This run uses the ASAP7 PDK with modified .lib files. The gates' delay, capacitance and power values were changed, so the results differ from those of the original ASAP7. The other PDK files (.lef, .gds, wire RC) are unchanged.

==> config.mk <==
export PLATFORM = asap7
export DESIGN_NAME = dm_port_ctrl
export DESIGN_NICKNAME = d
export VERILOG_FILES = /design/src/rtl/dm_port_ctrl.sv
export SDC_FILE = /design/constraint.sdc
export NUM_CORES = 1
export LEC_CHECK = 0
export BC_NLDM_LIB_FILES = /design/modified/asap7sc7p5t_AO_RVT_FF_nldm_211120.lib /design/modified/asap7sc7p5t_INVBUF_RVT_FF_nldm_220122.lib /design/modified/asap7sc7p5t_OA_RVT_FF_nldm_211120.lib /design/modified/asap7sc7p5t_SIMPLE_RVT_FF_nldm_211120.lib /design/modified/asap7sc7p5t_SEQ_RVT_FF_nldm_220123.lib
export BUFFER_PORTS_ARGS = -buffer_cell BUFx3_ASAP7_75t_R
export CAP_MARGIN = 20
export CORE_ASPECT_RATIO = 1.5
export CORE_MARGIN = 1
export CORE_UTILIZATION = 32
export CORNER = BC
export CTS_CLUSTER_DIAMETER = 20
export DETAILED_ROUTE_END_ITERATION = 8
export PLACE_DENSITY = 0.68
export SLEW_MARGIN = 10
export SYNTH_ARGS = -nofsm -noshare
export SYNTH_HDL_FRONTEND = slang
export SYNTH_SLANG_ARGS = --single-unit
export TNS_END_PERCENT = 20
==> constraint.sdc <==
# times in ps, capacitances in fF
create_clock -name clk -period 230 [get_ports clk]
set_input_delay 57.5 -clock clk [delete_from_list [all_inputs] [get_ports clk]]
set_output_delay 57.5 -clock clk [all_outputs]
set_load 1 [all_outputs]
==> src/rtl/dm_port_ctrl.sv <==
// -----------------------------------------------------------------------------
// dm_port_ctrl
// Sequencing and arbitration controller in front of a byte-addressed,
// little-endian data memory that reads combinationally and writes a full
// 32-bit word on the clock edge.
//
// Two requesters share the memory:
//   - CPU (pipeline MEM stage): byte/half/word loads with sign or zero
//     extension, word stores in one cycle, and byte/half stores as a
//     two-cycle read-modify-write (read in the grant cycle, write next).
//   - DBG (debug/loader port): word reads and writes, completed with a
//     registered one-cycle dbg_ack pulse.
//
// Ports:
//   clk, rst                  clock and asynchronous active-high reset
//   cpu_req/we/size/sext      CPU access request and its attributes
//   cpu_addr, cpu_wdata       CPU byte address and store data
//   cpu_rdata                 extended load data (combinational)
//   cpu_stall                 pipeline must hold the MEM-stage request
//   dbg_req/we/addr/wdata     DBG request, held until dbg_ack
//   dbg_ack, dbg_rdata        registered completion pulse and read word
//   dm_rd, dm_wr              data-memory read / write enables
//   dm_addr, dm_wdata         data-memory byte address and write data
//   dm_rdata                  data-memory read data (combinational)
// -----------------------------------------------------------------------------
module dm_port_ctrl #(
    parameter int AW           = 7,
    parameter int STARVE_LIMIT = 8,
    parameter int CW           = 4
) (
    input  logic          clk,
    input  logic          rst,
    input  logic          cpu_req,
    input  logic          cpu_we,
    input  logic [1:0]    cpu_size,
    input  logic          cpu_sext,
    input  logic [AW-1:0] cpu_addr,
    input  logic [31:0]   cpu_wdata,
    output logic [31:0]   cpu_rdata,
    output logic          cpu_stall,
    input  logic          dbg_req,
    input  logic          dbg_we,
    input  logic [AW-1:0] dbg_addr,
    input  logic [31:0]   dbg_wdata,
    output logic          dbg_ack,
    output logic [31:0]   dbg_rdata,
    output logic          dm_rd,
    output logic          dm_wr,
    output logic [AW-1:0] dm_addr,
    output logic [31:0]   dm_wdata,
    input  logic [31:0]   dm_rdata
);

    typedef enum logic {
        IDLE,
        RMW_WR
    } state_t;

    state_t        state;
    state_t        next_state;
    logic [CW-1:0] wait_cnt;
    logic [31:0]   old_word;

    logic starved;
    logic dbg_grant;
    logic cpu_grant;
    logic cpu_sub;

    // Arbitration is only meaningful in IDLE; RMW_WR belongs to the CPU.
    // DBG takes the memory when the CPU is quiet, or when it has waited
    // long enough that it must be let through regardless of the CPU.
    always_comb begin
        starved   = (wait_cnt == CW'(STARVE_LIMIT));
        dbg_grant = (state == IDLE) && dbg_req && (starved || !cpu_req);
        cpu_grant = (state == IDLE) && cpu_req && !dbg_grant;
        cpu_sub   = cpu_we && !cpu_size[1];
    end

    // State register; a reset during RMW_WR simply abandons the merge.
    always_ff @(posedge clk or posedge rst) begin
        if (rst) begin
            state <= IDLE;
        end else begin
            state <= next_state;
        end
    end

    // Next-state logic: only a granted byte/half store leaves IDLE, and
    // the write half of the read-modify-write always returns to IDLE.
    always_comb begin
        next_state = state;
        case (state)
            IDLE: begin
                if (cpu_grant && cpu_sub) begin
                    next_state = RMW_WR;
                end
            end
            RMW_WR: begin
                next_state = IDLE;
            end
            default: begin
                next_state = IDLE;
            end
        endcase
    end

    // Memory-side and stall outputs. Everything is held at zero while
    // reset is asserted so the memory sees no stray write mid-RMW.
    always_comb begin
        dm_rd     = 1'b0;
        dm_wr     = 1'b0;
        dm_addr   = '0;
        dm_wdata  = '0;
        cpu_stall = 1'b0;
        if (!rst) begin
            case (state)
                IDLE: begin
                    if (dbg_grant) begin
                        dm_rd     = !dbg_we;
                        dm_wr     = dbg_we;
                        dm_addr   = dbg_addr;
                        dm_wdata  = dbg_wdata;
                        cpu_stall = cpu_req;
                    end else if (cpu_grant) begin
                        dm_addr = cpu_addr;
                        if (!cpu_we) begin
                            dm_rd = 1'b1;
                        end else if (cpu_sub) begin
                            dm_rd     = 1'b1;
                            cpu_stall = 1'b1;
                        end else begin
                            dm_wr    = 1'b1;
                            dm_wdata = cpu_wdata;
                        end
                    end
                end
                RMW_WR: begin
                    dm_wr   = 1'b1;
                    dm_addr = cpu_addr;
                    if (cpu_size[0]) begin
                        dm_wdata = {old_word[31:16], cpu_wdata[15:0]};
                    end else begin
                        dm_wdata = {old_word[31:8], cpu_wdata[7:0]};
                    end
                end
                default: begin
                    dm_rd = 1'b0;
                end
            endcase
        end
    end

    // Load extension straight off the memory read bus; size 11 is a word.
    always_comb begin
        case (cpu_size)
            2'b00:   cpu_rdata = cpu_sext ? {{24{dm_rdata[7]}}, dm_rdata[7:0]}
                                          : {24'd0, dm_rdata[7:0]};
            2'b01:   cpu_rdata = cpu_sext ? {{16{dm_rdata[15]}}, dm_rdata[15:0]}
                                          : {16'd0, dm_rdata[15:0]};
            default: cpu_rdata = dm_rdata;
        endcase
    end

    // DBG wait counter: counts every cycle DBG is asking but not served,
    // saturating at the starvation limit, and clears on grant or release.
    always_ff @(posedge clk or posedge rst) begin
        if (rst) begin
            wait_cnt <= '0;
        end else if (dbg_grant || !dbg_req) begin
            wait_cnt <= '0;
        end else if (!starved) begin
            wait_cnt <= wait_cnt + 1'b1;
        end
    end

    // Capture the old word during the read half of a byte/half store.
    always_ff @(posedge clk or posedge rst) begin
        if (rst) begin
            old_word <= '0;
        end else if (cpu_grant && cpu_sub) begin
            old_word <= dm_rdata;
        end
    end

    // DBG completion: ack pulses the cycle after a grant; read data is
    // registered alongside it and left untouched by writes.
    always_ff @(posedge clk or posedge rst) begin
        if (rst) begin
            dbg_ack   <= 1'b0;
            dbg_rdata <= '0;
        end else begin
            dbg_ack <= dbg_grant;
            if (dbg_grant && !dbg_we) begin
                dbg_rdata <= dm_rdata;
            end
        end
    end

endmodule

==> asap7_excerpts/config.mk <==
# From asap7/config.mk (excerpt)
# The design's config.mk overrides what is set with ?=.
export DONT_USE_CELLS          = *x1p*_ASAP7* *xp*_ASAP7*
export DONT_USE_CELLS          += SDF* ICG*
export IO_PLACER_H             ?= M4
export IO_PLACER_V             ?= M5
export MIN_ROUTING_LAYER       ?= M2
export MIN_CLK_ROUTING_LAYER   ?= M4
export MAX_ROUTING_LAYER       ?= M7
==> asap7_excerpts/tech.lef <==
# From asap7/lef/asap7_tech_1x_201209.lef (excerpt)
LAYER M2
  TYPE ROUTING ;
  DIRECTION HORIZONTAL ;
  WIDTH 0.018 ;
  PITCH 0.045 0.036 ;
END M2
LAYER M3
  TYPE ROUTING ;
  DIRECTION VERTICAL ;
  PITCH 0.036 ;
  WIDTH 0.018 ;
END M3
LAYER M4
  TYPE ROUTING ;
  DIRECTION HORIZONTAL ;
  PITCH 0.048 ;
  WIDTH 0.024 ;
END M4
LAYER M5
  TYPE ROUTING ;
  DIRECTION VERTICAL ;
  PITCH 0.048 ;
  WIDTH 0.024 ;
END M5
LAYER M6
  TYPE ROUTING ;
  DIRECTION HORIZONTAL ;
  PITCH 0.064 ;
  WIDTH 0.032 ;
END M6
LAYER M7
  TYPE ROUTING ;
  DIRECTION VERTICAL ;
  PITCH 0.064 ;
  WIDTH 0.032 ;
  TYPE ROUTING ;
  DIRECTION VERTICAL ;
END M7
# From asap7/lef/asap7sc7p5t_28_R_1x_220121a.lef (excerpt)
SITE asap7sc7p5t
  CLASS CORE ;
  SIZE 0.054 BY 0.270 ;
END asap7sc7p5t
==> asap7_excerpts/setRC.tcl <==
# From asap7/setRC.tcl (excerpt)
# kohm/um and fF/um, for estimates until the routed wires are extracted.
set_layer_rc -layer M2 -resistance 4.62311E-02 -capacitance 1.84542E-01
set_layer_rc -layer M3 -resistance 3.63251E-02 -capacitance 1.53955E-01
set_layer_rc -layer M4 -resistance 2.03083E-02 -capacitance 1.89434E-01
set_layer_rc -layer M5 -resistance 1.93005E-02 -capacitance 1.71593E-01
set_layer_rc -layer M6 -resistance 1.18619E-02 -capacitance 1.76146E-01
set_layer_rc -layer M7 -resistance 1.25311E-02 -capacitance 1.47030E-01
set_wire_rc -signal -resistance 3.23151E-02 -capacitance 1.73323E-01
set_wire_rc -clock -resistance 5.13971E-02 -capacitance 1.44549E-01
==> asap7_excerpts/modified/cells.lib <==
/* modified .lib (not the original values) */
/* An excerpt, not the whole library; the values are the modified ones that the flow read. Cells:
   for some kinds of gate, the type with the most instances after synthesis of the first run. Some
   cells of the worst setup path after layout of the first run are included. Delay tables are given
   for some arcs of that path, cut to the rows and columns near its slews and loads. Where several
   tables fit an arc's edges, the slowest sets its delay; tables that set no delay on this path are
   left out. The other tables are samples, cut to their first index points. All files have the units
   and conditions of the first. Everything else is left out. */
/* /design/modified/asap7sc7p5t_AO_RVT_FF_nldm_211120.lib (modified) */
library (asap7sc7p5t_AO_RVT_FF_nldm_211120) {
  delay_model : table_lookup;
  capacitive_load_unit (1,ff);
  leakage_power_unit : "1pW";
  time_unit : "1ps";
  voltage_unit : "1V";
  nom_voltage : 0.77;
  lu_table_template (delay_template_7x7_x1) {
    variable_1 : input_net_transition;
    variable_2 : total_output_net_capacitance;
  }
  cell (AO21x1_ASAP7_75t_R) {
    area : 0.08748;
    leakage_power () {
      value : 116.461;
    }
    pin (Y) {
      direction : output;
      function : "(A1 * A2) + (B)";
    }
    pin (A1) {
      direction : input;
      capacitance : 0.682009;
    }
    pin (A2) {
      direction : input;
      capacitance : 0.69759;
    }
    pin (B) {
      direction : input;
      capacitance : 0.697909;
    }
  }
  cell (AO33x2_ASAP7_75t_R) {
    area : 0.1458;
    pin (Y) {
      direction : output;
      function : "(A1 * A2 * A3) + (B1 * B2 * B3)";
      timing () {
        related_pin : "B2";
        timing_sense : positive_unate;
        timing_type : combinational;
        when : "(A1 * A2 * !A3 * B1 * B3)";
        cell_fall (delay_template_7x7_x1) {
          index_1 ("10, 20");
          index_2 ("1.44, 2.88");
          values ( \
            "22.6123, 24.8897", \
            "24.756, 27.0312" \
          );
        }
      }
    }
    pin (A1) {
      direction : input;
      capacitance : 0.600437;
    }
    pin (A2) {
      direction : input;
      capacitance : 0.529617;
    }
    pin (A3) {
      direction : input;
      capacitance : 0.566376;
    }
    pin (B1) {
      direction : input;
      capacitance : 0.637297;
    }
    pin (B2) {
      direction : input;
      capacitance : 0.573201;
    }
    pin (B3) {
      direction : input;
      capacitance : 0.596721;
    }
  }
}
/* /design/modified/asap7sc7p5t_INVBUF_RVT_FF_nldm_220122.lib (modified) */
library (asap7sc7p5t_INVBUF_RVT_FF_nldm_211120) {
  lu_table_template (delay_template_7x7_x1) {
    variable_1 : input_net_transition;
    variable_2 : total_output_net_capacitance;
  }
  cell (BUFx2_ASAP7_75t_R) {
    area : 0.0729;
    leakage_power () {
      value : 113.072;
    }
    pin (Y) {
      direction : output;
      function : "A";
    }
    pin (A) {
      direction : input;
      capacitance : 0.796318;
    }
  }
  cell (BUFx6f_ASAP7_75t_R) {
    area : 0.1458;
    pin (Y) {
      direction : output;
      function : "A";
      timing () {
        related_pin : "A";
        timing_sense : positive_unate;
        timing_type : combinational;
        cell_fall (delay_template_7x7_x1) {
          index_1 ("5, 10, 20");
          index_2 ("2.88, 5.76, 11.52");
          values ( \
            "8.39671, 9.57096, 11.5443", \
            "9.62287, 10.7886, 12.7764", \
            "11.8372, 13.021, 14.9724" \
          );
        }
      }
    }
    pin (A) {
      direction : input;
      capacitance : 1.83976;
    }
  }
  cell (INVx1_ASAP7_75t_R) {
    area : 0.04374;
    leakage_power () {
      value : 80.8882;
    }
    pin (Y) {
      direction : output;
      function : "!A";
      timing () {
        related_pin : "A";
        timing_sense : negative_unate;
        timing_type : combinational;
        cell_rise (delay_template_7x7_x1) {
          index_1 ("5, 10");
          index_2 ("0.72, 1.44");
          values ( \
            "3.91253, 5.40021", \
            "5.02593, 6.66703" \
          );
        }
      }
    }
    pin (A) {
      direction : input;
      capacitance : 0.772599;
    }
  }
}
/* /design/modified/asap7sc7p5t_OA_RVT_FF_nldm_211120.lib (modified) */
library (asap7sc7p5t_OA_RVT_FF_nldm_211120) {
  lu_table_template (delay_template_7x7_x1) {
    variable_1 : input_net_transition;
    variable_2 : total_output_net_capacitance;
  }
  power_lut_template (power_template_7x7_x1) {
    variable_1 : input_transition_time;
    variable_2 : total_output_net_capacitance;
  }
  cell (OA21x2_ASAP7_75t_R) {
    area : 0.10206;
    leakage_power () {
      value : 275.856;
    }
    pin (Y) {
      direction : output;
      function : "(A1 * B) + (A2 * B)";
      timing () {
        related_pin : "A2";
        timing_sense : positive_unate;
        timing_type : combinational;
        cell_fall (delay_template_7x7_x1) {
          index_1 ("5, 10, 20");
          index_2 ("1.44, 2.88, 5.76");
          values ( \
            "15.2017, 17.4382, 21.1495", \
            "16.4591, 18.6497, 22.3576", \
            "19.159, 21.3602, 25.0597" \
          );
        }
      }
      internal_power () {
        related_pin : "B";
        when : "(!A1 * A2)";
        rise_power (power_template_7x7_x1) {
          index_1 ("5, 10, 20");
          index_2 ("1.44, 2.88, 5.76");
          values ( \
            "0.223311, 0.233645, 0.245161", \
            "0.217243, 0.226891, 0.23902", \
            "0.212351, 0.219256, 0.223509" \
          );
        }
      }
    }
    pin (A1) {
      direction : input;
      capacitance : 0.643091;
    }
    pin (A2) {
      direction : input;
      capacitance : 0.67443;
    }
    pin (B) {
      direction : input;
      capacitance : 0.661774;
    }
  }
}
/* /design/modified/asap7sc7p5t_SIMPLE_RVT_FF_nldm_211120.lib (modified) */
library (asap7sc7p5t_SIMPLE_RVT_FF_nldm_250407) {
  lu_table_template (delay_template_7x7) {
    variable_1 : input_net_transition;
    variable_2 : total_output_net_capacitance;
  }
  power_lut_template (power_template_7x7) {
    variable_1 : input_transition_time;
    variable_2 : total_output_net_capacitance;
  }
  cell (AND3x1_ASAP7_75t_R) {
    area : 0.08748;
    cell_leakage_power : 130.899;
    leakage_power () {
      value : 130.899;
    }
    pin (Y) {
      direction : output;
      function : "(A * B * C)";
      timing () {
        related_pin : "A";
        timing_sense : positive_unate;
        timing_type : combinational;
        cell_rise (delay_template_7x7) {
          index_1 ("5, 10");
          index_2 ("0.72, 1.44, 2.88");
          values ( \
            "11.5448, 13.4211, 16.625", \
            "12.4651, 14.331, 17.53" \
          );
        }
      }
    }
    pin (A) {
      direction : input;
      capacitance : 0.692521;
    }
    pin (B) {
      direction : input;
      capacitance : 0.649194;
    }
    pin (C) {
      direction : input;
      capacitance : 0.684142;
    }
  }
  cell (NAND2x1_ASAP7_75t_R) {
    area : 0.08748;
    cell_leakage_power : 177.445;
    leakage_power () {
      value : 177.445;
    }
    pin (Y) {
      direction : output;
      function : "(!A) + (!B)";
    }
    pin (A) {
      direction : input;
      capacitance : 1.65084;
    }
    pin (B) {
      direction : input;
      capacitance : 1.65324;
    }
  }
  cell (NAND2x2_ASAP7_75t_R) {
    area : 0.1458;
    pin (Y) {
      direction : output;
      function : "(!A) + (!B)";
      timing () {
        related_pin : "B";
        timing_sense : negative_unate;
        timing_type : combinational;
        cell_fall (delay_template_7x7) {
          index_1 ("20, 40, 80");
          index_2 ("1.44, 2.88, 5.76");
          values ( \
            "7.1274, 9.40025, 13.0052", \
            "8.52361, 11.5604, 16.3495", \
            "9.90255, 13.8458, 20.2727" \
          );
        }
      }
    }
    pin (A) {
      direction : input;
      capacitance : 3.21161;
    }
    pin (B) {
      direction : input;
      capacitance : 3.39929;
    }
  }
  cell (NOR2x2_ASAP7_75t_R) {
    area : 0.1458;
    cell_leakage_power : 221.113;
    leakage_power () {
      value : 221.113;
    }
    pin (Y) {
      direction : output;
      function : "(!A * !B)";
      timing () {
        related_pin : "A";
        timing_sense : negative_unate;
        timing_type : combinational;
        cell_rise (delay_template_7x7) {
          index_1 ("5, 10");
          index_2 ("1.44, 2.88");
          values ( \
            "3.89293, 4.992", \
            "4.57795, 5.71528" \
          );
        }
      }
    }
    pin (A) {
      direction : input;
      capacitance : 2.31914;
    }
    pin (B) {
      direction : input;
      capacitance : 2.44924;
    }
  }
  cell (OR4x1_ASAP7_75t_R) {
    area : 0.10206;
    cell_leakage_power : 113.362;
    leakage_power () {
      value : 113.362;
    }
    pin (Y) {
      direction : output;
      function : "(A) + (B) + (C) + (D)";
      internal_power () {
        related_pin : "D";
        rise_power (power_template_7x7) {
          index_1 ("5, 10, 20");
          index_2 ("0.72, 1.44, 2.88");
          values ( \
            "0.41222, 0.425642, 0.437897", \
            "0.40865, 0.422293, 0.433574", \
            "0.404089, 0.413643, 0.424875" \
          );
        }
      }
    }
    pin (A) {
      direction : input;
      capacitance : 0.827732;
    }
    pin (B) {
      direction : input;
      capacitance : 0.773193;
    }
    pin (C) {
      direction : input;
      capacitance : 0.771541;
    }
    pin (D) {
      direction : input;
      capacitance : 0.794358;
    }
  }
  cell (OR4x2_ASAP7_75t_R) {
    area : 0.11664;
    pin (Y) {
      direction : output;
      function : "(A) + (B) + (C) + (D)";
      timing () {
        related_pin : "C";
        timing_sense : positive_unate;
        timing_type : combinational;
        cell_fall (delay_template_7x7) {
          index_1 ("10, 20");
          index_2 ("2.88, 5.76");
          values ( \
            "25.0762, 28.8002", \
            "26.3032, 30.0271" \
          );
        }
      }
    }
    pin (A) {
      direction : input;
      capacitance : 0.827761;
    }
    pin (B) {
      direction : input;
      capacitance : 0.773602;
    }
    pin (C) {
      direction : input;
      capacitance : 0.770721;
    }
    pin (D) {
      direction : input;
      capacitance : 0.793441;
    }
  }
  cell (TIEHIx1_ASAP7_75t_R) {
    area : 0.04374;
    cell_leakage_power : 1.79023;
    leakage_power () {
      value : 1.79023;
    }
    pin (H) {
      direction : output;
      function : "1";
    }
  }
  cell (XNOR2x2_ASAP7_75t_R) {
    area : 0.16038;
    cell_leakage_power : 236.178;
    leakage_power () {
      value : 236.178;
    }
    pin (Y) {
      direction : output;
      function : "(A * B) + (!A * !B)";
      timing () {
        related_pin : "A";
        timing_sense : non_unate;
        timing_type : combinational;
        cell_rise (delay_template_7x7) {
          index_1 ("5, 10");
          index_2 ("1.44, 2.88");
          values ( \
            "17.625, 19.5523", \
            "18.6071, 20.539" \
          );
        }
      }
    }
    pin (A) {
      direction : input;
      capacitance : 1.48267;
    }
    pin (B) {
      direction : input;
      capacitance : 1.38965;
    }
  }
}
/* /design/modified/asap7sc7p5t_SEQ_RVT_FF_nldm_220123.lib (modified) */
library (asap7sc7p5t_SEQ_RVT_FF_nldm_220123) {
  lu_table_template (delay_template_7x7) {
    variable_1 : input_net_transition;
    variable_2 : total_output_net_capacitance;
  }
  power_lut_template (passive_power_template_7x1) {
    variable_1 : input_transition_time;
  }
  cell (DFFASRHQNx1_ASAP7_75t_R) {
    area : 0.37908;
    leakage_power () {
      value : 343.208;
    }
    pin (QN) {
      direction : output;
      function : "IQN";
      timing () {
        related_pin : "CLK";
        timing_sense : non_unate;
        timing_type : rising_edge;
        cell_rise (delay_template_7x7) {
          index_1 ("10, 20");
          index_2 ("2.88, 5.76");
          values ( \
            "32.5267, 39.1064", \
            "34.3679, 40.9497" \
          );
        }
      }
    }
    pin (CLK) {
      direction : input;
      capacitance : 0.623908;
      internal_power () {
        when : "(!D * !RESETN * !SETN * !QN)";
        rise_power (passive_power_template_7x1) {
          index_1 ("5, 10");
          values ( \
            "0.270945, 0.267025" \
          );
        }
      }
    }
    pin (D) {
      direction : input;
      capacitance : 0.773052;
    }
    pin (RESETN) {
      direction : input;
      capacitance : 0.995607;
    }
    pin (SETN) {
      direction : input;
      capacitance : 1.44393;
    }
    ff (IQN,IQNN) {
      clear : "!SETN";
      clocked_on : "CLK";
      next_state : "!D";
      preset : "!RESETN";
    }
  }
}
(results with the modified .lib)
; ---- Cells and area after synthesis of the first run, for the excerpt's cell types
[synth_cells_by_type]
columns = cell, n, total_area_um2
row1 = OA21x2, 105, 10.716
row2 = INVx1, 67, 2.931
row3 = DFFASRHQNx1, 62, 23.503
row4 = BUFx2, 44, 3.208
row5 = AO21x1, 34, 2.974
row6 = OR4x1, 32, 3.266
row7 = AND3x1, 20, 1.750
row8 = AO33x2, 16, 2.333
row9 = NAND2x1, 4, 0.350
row10 = BUFx6f, 2, 0.292
row11 = NAND2x2, 2, 0.292
row12 = XNOR2x2, 1, 0.160
row13 = NOR2x2, 1, 0.146
row14 = OR4x2, 1, 0.117
row15 = TIEHIx1, 1, 0.044
row16 = other types (17), 89, 9.112
row17 = total, 481, 61.192

; ---- Slew, load and delay along the final worst setup path of the first run
; Extracted parasitics: loads include the wires, and delays are computed at the effective capacitance, not at the whole load.
[layout_launch]
path_type = flip-flop to output port
launch_clock_arrival_ps = 35.4
[layout_path_arcs]
columns = cell, pins, edge_in_out, input_wire_delay_ps, input_slew_ps, fanout, load_cap_fF, cell_delay_ps, out_arrival_ps
row1 = DFFASRHQNx1, CLK->QN, rise->rise, 0.0, 14.9, 3, 5.65, 39.4, 74.8
row2 = NAND2x2, B->Y, rise->fall, 0.7, 30.2, 2, 1.86, 8.6, 84.1
row3 = OR4x2, C->Y, fall->fall, 0.1, 11.2, 3, 5.52, 28.3, 112.5
row4 = BUFx6f, A->Y, fall->fall, 0.4, 17.0, 12, 8.71, 12.5, 125.4
row5 = AO33x2, B2->Y, fall->fall, 2.0, 10.7, 1, 0.71, 21.6, 148.9
row6 = OA21x2, A2->Y, fall->fall, 0.1, 7.1, 1, 1.16, 15.3, 164.2
row7 = BUFx3, A->Y, fall->fall, 0.1, 6.8, 1, 1.43, 9.1, 173.5
[layout_path_end]
arrival_ps = 173.6
required_ps = 172.5
path_slack_ps = -1.1

(results with the modified .lib)
==> results of run 1 <==
## per-layer routing
metal	share of wire (%)	GRT usage, %	wire [um]	up-vias
M7	0	0	0	-
M1	-	-	-	2207
M2	35	18.4	658	2990
M4	9.1	3.26	169	137
M5	8.0	4.71	148	0
M3	47	17.1	882	406
M6	0	0	0	0
## stage by stage
| step | hold slack (ps) | cell area [um2] | setup TNS, ps | setup slack [ps] | util, % |
|---|---|---|---|---|---|
| 2_1_floorplan | 35.9 | 63.9 | 0 | 13.6 | - |
| 3_3_place_gp | 37.0 | 85.5 | 0 | 14.1 | 45.5 |
| 3_5_place_dp | 37.1 | 85.5 | 0 | 13.6 | 45.5 |
| 4_1_cts | 29.9 | 87.7 | -0.874 | -0.392 | 46.7 |
| 5_1_grt | 29.0 | 87.8 | -117 | -5.25 | 46.7 |
| 6_report | 30.1 | 87.8 | -4.42 | -1.14 | 46.7 |
## cell type report
| type | instances | area [um2] | share of cell area [%] |
|---|---|---|---|
| Clock buffer | 10 | 1.09 | 1.25 |
| Clock inverter | 6 | 0.554 | 0.631 |
| Inverter | 68 | 3.00 | 3.42 |
| Multi-Input combinational cell | 298 | 30.7 | 35.0 |
| Sequential cell | 62 | 23.5 | 26.8 |
| Tap cell | 124 | 3.62 | 4.12 |
| Tie cell | 62 | 2.71 | 3.09 |
| Timing Repair Buffer | 253 | 22.6 | 25.7 |
## cell families after synthesis
group	synth area share (%)
buf+inv	11.5
simple gates	17.3
flops	38.4
other cells	0.0715
xor+xnor	0.524
compound gates	32.2
## what timing repair did
action                                 CTS  global route
setup buffers                            4             0
setup endpoints to repair               32            39
gates cloned                             1             0
pin swaps                                3            17
endpoints found under the hold margin    0             0
resized for setup                        3             1
## placed cells by master (no fill, tap or decap), types with 2 or more instances in the layout
| cell type | instances |
|---|---|
| BUFx3 | 245 |
| OA21x2 | 105 |
| INVx1 | 66 |
| DFFASRHQNx1 | 62 |
| TIEHIx1 | 62 |
| AO21x1 | 34 |
| OR4x1 | 32 |
| OR3x1 | 27 |
| AND3x1 | 20 |
| AND2x2 | 18 |
| AO33x2 | 16 |
| AO32x1 | 16 |
| BUFx4 | 9 |
| BUFx6f | 8 |
| OA211x2 | 7 |
| AND4x1 | 4 |
| INVx4 | 4 |
| NAND2x1 | 3 |
| NAND2x2 | 3 |
| INVx2 | 2 |
| INVx5 | 2 |
## final timing paths
kind / end / slack [ps] / cells past startpoint
setup / recovery: dm_wdata[18] / -1 / 6
hold / removal: state$_DFF_PP0_ / 30 / 2
setup reg to reg: dbg_rdata[12]$_DFFE_PP0P_ / 51 / 5
hold reg to reg: old_word[16]$_DFFE_PP0P_ / 37 / 2
max in group asynchronous: dbg_rdata[17]$_DFFE_PP0P_ / 140 / 4
min in group clk: old_word[16]$_DFFE_PP0P_ / 37 / 2
## worst max-delay path: stages (launching register included)
cell	delay [ps]
DFFASRHQNx1	39
NAND2x2	9
OR4x2	28
BUFx6f	13
AO33x2	22
OA21x2	15
BUFx3	9
## sequential cells by signal (all words and copies together), names as in the netlist
register   count
wait_cnt       4
dbg_rdata     32
state          1
dbg_ack        1
old_word      24
## power by group through the flow
stage,clock (uW),sequential (uW),combinational [uW]
finish,352,393,559
detailed placement,0,400,558
CTS,357,394,563
global placement,0,400,557
floorplan,0,399,307
global route,368,396,584
==> flow_summary_export.csv, run 1 <==
group,metric,value,unit
yosys,seq_area_frac_synth,38.4,%
die,dieWidth,13.3,um
yosys,syn-cell-area,61.2,um2
die,initial_utilization,32.5,%
yosys,synth.most_common_cell,"OA21x2",
placed_design,hpwlAfterDp,1.49,mm
pwr,combinationalPowerShare,42.9,%
route,vias,5740,
worst_setup_path,required,173,ps
route,antenna_left,0,
worst_setup_path,cp_max_fo,12,
yosys,synthTopCellsByCount,"OA21x2, INVx1, DFFASRHQNx1",
yosys,synth_area_leader_cell,"DFFASRHQNx1",
yosys,ys_warn_count,1,
yosys,syn_area_per_cell,0.127,um2
run,cap_violations,0,
global_route,grt_pass1_wl,2.82,mm
status,violations,"negative setup slack",
die,design.die.area,252,um2
placed_design,finalWeightedCongestion,0.538,
final_layout,num-nets-final,873,
pwr,power.share.clock,27.0,%
sta,worst_slack,-1.14,ps
sta,fmax,4330,MHz
sta,finalHoldViolations,0,
sta,maxSlewViolCount,0,
pwr,p_sw,462,uW
hold_path,hp-class,"primary input to asynchronous set/reset pin",
pwr,swShare,35.4,%
die,fp.dieH,18.9,um
pwr,p_leak,0.0856,uW
worst_setup_path,critPathLaunchType,"register",
global_route,overflow,0,
sta,setup_viol,12,
clock_network,clkSlewWorstSetupHoldPaths,15,ps
global_route,grt_max_degree,33,
yosys,synth.top_cells.by_area,"DFFASRHQNx1, OA21x2, OR4x1",
route,vias_per_cell,6.50,
yosys,synth_ff_type,"DFFASRHQNx1",
pwr,vdd_drop_max,4.32,mV
die,rows,62,
placed_design,portBuffers,225,
worst_setup_path,worstSetupPathType,"register to primary output",
sta,period_needed,231,ps
clock_network,max-clock-path-buffers,2,
final_layout,layout-drive-gt1-share,56.5,%
yosys,async_flop_share,100,%
sta,fin_skew,3.05,ps
pwr,intPower,842,uW
die,coreArea,188,um2
status,status,"complete, but fails checks",
final_layout,area_growth_syn_to_layout,43.4,%
pwr,p_seq_share,30.1,%
sta,rsz0062_at_grt,"yes",
final_layout,num-fill-cells,1023,
worst_setup_path,cp-end-kind,"primary output",
global_route,grt_pass1_vias,5371,
sta,relSlewSlack,73.4,%
yosys,synth_top_area_share,38.4,%
final_layout,antenna_cells,0,
clock_network,htree_levels,3,
yosys,postSynthCellCount,481,
global_route,grtUsageTotal,8.80,%
yosys,ys_ff_latch,62,
route,wire_per_inst,2.10,um
worst_setup_path,cp-startpoint,"wait_cnt[1]$_DFFE_PP0P_",
route,drt-total-wl,1.86,mm
worst_setup_path,r2r_start,"wait_cnt[1]$_DFFE_PP0P_",
clock_network,hold_buffers,0,
die,boundaryPins,226,
sta,max_slew.worst_pin.slew,85.2,ps
pwr,p_per_area,14900,nW/um2
clock_network,cts_sinks,62,
yosys,ys_types,32,
pwr,finalPower,1300,uW
route,first_pass_iters,4,
final_layout,layoutNonFillerInstCount,883,
clock_network,cts_buffers,9,
route,drtIter0Drc,142,
clock_network,cts_tree,"done",
route,drc,0,
clock_network,clk_latency,35,ps
placed_design,place_inst,862,
sta,fin_crit_sh,100,%
worst_setup_path,worstPathArrival,174,ps
clock_network,cts.root.buffer_cell,"BUFx4",
Power figures use the tool's default switching activity.
==> run 2: changes to the inputs <==
--- a/config.mk
+++ b/config.mk
@@ -8,7 +8,7 @@
 export BC_NLDM_LIB_FILES = /design/modified/asap7sc7p5t_AO_RVT_FF_nldm_211120.lib /design/modified/asap7sc7p5t_INVBUF_RVT_FF_nldm_220122.lib /design/modified/asap7sc7p5t_OA_RVT_FF_nldm_211120.lib /design/modified/asap7sc7p5t_SIMPLE_RVT_FF_nldm_211120.lib /design/modified/asap7sc7p5t_SEQ_RVT_FF_nldm_220123.lib
 export BUFFER_PORTS_ARGS = -buffer_cell BUFx3_ASAP7_75t_R
 export CAP_MARGIN = 20
-export CORE_ASPECT_RATIO = 1.5
+export CORE_ASPECT_RATIO = 2
 export CORE_MARGIN = 1
 export CORE_UTILIZATION = 32
 export CORNER = BC
(results with the modified .lib)
==> run 2 against run 1 <==
The flow still finishes with violations (negative setup slack). Combinational power grew 0.7%. Worst hold slack got worse by 2.8 ps. Cell count is 2.8% higher. Largest power group unchanged. Highest routed layer unchanged.
==> flow_summary_export.csv, run 2 (same netlist as run 1, synthesis figures left out) <==
group,metric,value,unit
global_route,gr-usage-m2,20.2,%
clock_network,cts_tree,"done",
global_route,grt_max_degree,33,
clock_network,cts_buffers,9,
die,rows,72,
route,antenna_left,0,
die,boundaryPins,226,
worst_setup_path,rrSetupSlack,59,ps
sta,fmax,4290,MHz
clock_network,hold_buffers,0,
worst_setup_path,r2r_start,"wait_cnt[2]$_DFFE_PP0P_",
die,design.die.area,254,um2
final_layout,final_cell_mix,"BUFx3, OA21x2, INVx1",
placed_design,finalWeightedCongestion,0.551,
die,fp.dieH,21.6,um
final_layout,area_growth_syn_to_layout,45.3,%
worst_setup_path,cp_max_fo,12,
sta,fin_skew,2.43,ps
placed_design,portBuffers,225,
sta,fin_setup_tns,-27.4,ps
placed_design,hpwlAfterDp,1.45,mm
final_layout,layout_commonest_cell,"BUFx3",
worst_setup_path,worstSetupPathType,"register to primary output",
global_route,grt.busiest_layer,"M2",
pwr,vdd_drop_max,5.29,mV
clock_network,max-clock-path-buffers,2,
final_layout,num-nets-final,879,
run,cap_violations,0,
route,drc,0,
final_layout,finalInstanceArea,88.9,um2
die,dieWidth,11.8,um
worst_setup_path,required,173,ps
worst_setup_path,ff2ff_path_depth,6,
final_layout,final_util,47.1,%
clock_network,cts_sinks,62,
die,coreArea,189,um2
die,initial_utilization,32.4,%
hold_path,hp-class,"primary input to asynchronous set/reset pin",
pwr,p_leak,0.0863,uW
sta,period_needed,233,ps
worst_setup_path,critPathLaunchType,"register",
global_route,use_m4,4.30,%
sta,relSlewSlack,78.2,%
sta,fin_crit_sh,101,%
clock_network,clk_latency,34,ps
global_route,grt_pass1_vias,5557,
global_route,overflow,0,
final_layout,antenna_cells,0,
route,drtIter0Drc,124,
final_layout,multi_input_area,30.7,um2
worst_setup_path,regToRegEndpoint,"dbg_rdata[28]$_DFFE_PP0P_",
final_layout,largest_register_ff_count,32,
sta,worst_slack,-2.93,ps
final_layout,num-fill-cells,1016,
sta,setup_viol,12,
sta,max_slew.worst_pin.slew,69.7,ps
final_layout,top_regs,"dbg_rdata (32), old_word (24), wait_cnt (4)",
worst_setup_path,worstPathArrival,175,ps
global_route,grt_pass1_wl,2.87,mm
placed_design,postPlaceCellArea,86.2,um2
sta,holdWs,27.3,ps
route,drt-total-wl,1.86,mm
route,first_pass_iters,4,
clock_network,htree_levels,3,
sta,rsz0062_at_grt,"yes",
status,status,"complete, but fails checks",
global_route,m3_usage,16.0,%
worst_setup_path,cp-end-kind,"primary output",
final_layout,top_register,"dbg_rdata",
status,violations,"negative setup slack",
global_route,grtUsageTotal,8.76,%
sta,maxSlewViolCount,0,
pwr,p_per_area,15000,nW/um2
route,vias,5933,
clock_network,clkSlewWorstSetupHoldPaths,13,ps
route,vias_per_cell,6.53,
clock_network,cts.root.buffer_cell,"BUFx4",
final_layout,layout-drive-gt1-share,56.7,%
route,wire_per_inst,2.04,um
pwr,finalPower,1330,uW
final_layout,seqCellArea,23.5,um2
sta,finalHoldViolations,0,
-- run 2: how the worst max path moves through the flow --
stage                                       start      endpoint  slack (ps)
after floorplan                               rst    dm_addr[5]          14
after global placement                    dbg_req  dm_wdata[16]          16
after detailed placement                  dbg_req  dm_wdata[16]          15
after CTS                 wait_cnt[2]$_DFFE_PP0P_  dm_wdata[16]          -2
after global routing      wait_cnt[2]$_DFFE_PP0P_  dm_wdata[16]          -7
final                     wait_cnt[2]$_DFFE_PP0P_  dm_wdata[18]          -3
-- run 2: layer usage --
layer  vias up  wire length [um]
M7           -                 0
M6           0                 0
M5           0                90
M4          97               263
M3         474               811
M2        3144               690
M1        2218                 -
-- run 2: repair_timing --
action,4_1_cts,5_1_grt
setup buffers,7,0
pin swaps,2,11
gates cloned,2,0
setup endpoints to repair,25,33
gates resized for setup,5,3
-- run 2: worst max-delay path, stage by stage (launching register included) --
cell and delay, ps:
DFFASRHQNx1 31, BUFx3 12, NAND2x2 7, OR4x2 28, BUFx6f 12, AO33x2 22
OA21x2 15, BUFx3 9
-- run 2: cell type report --
| type | count | area share (%) |
|---|---|---|
| multi-input combinational | 298 | 34.5 |
| inverter | 68 | 3.39 |
| clock inverter | 3 | 0.246 |
| tie | 62 | 3.05 |
| timing repair buffer | 259 | 26.0 |
| clock buffer | 12 | 1.69 |
| sequential | 62 | 26.4 |
| tap | 144 | 4.72 |
-- run 2: per-stage QoR --
| step | setup slack (ps) | cells |
|---|---|---|
| 2_1_floorplan | 13.6 | 542 |
| 3_3_place_gp | 16.1 | 884 |
| 3_5_place_dp | 15.1 | 884 |
| 4_1_cts | -1.80 | 908 |
| 5_1_grt | -6.83 | 908 |
| 6_report | -2.93 | 908 |
-- run 2: report_power, final --
part / internal, uW / total [uW] / switching, uW
sequential: 368 / 393 / 25.4
clock: 204 / 378 / 174
combinational: 323 / 563 / 240
total: 895 / 1330 / 440
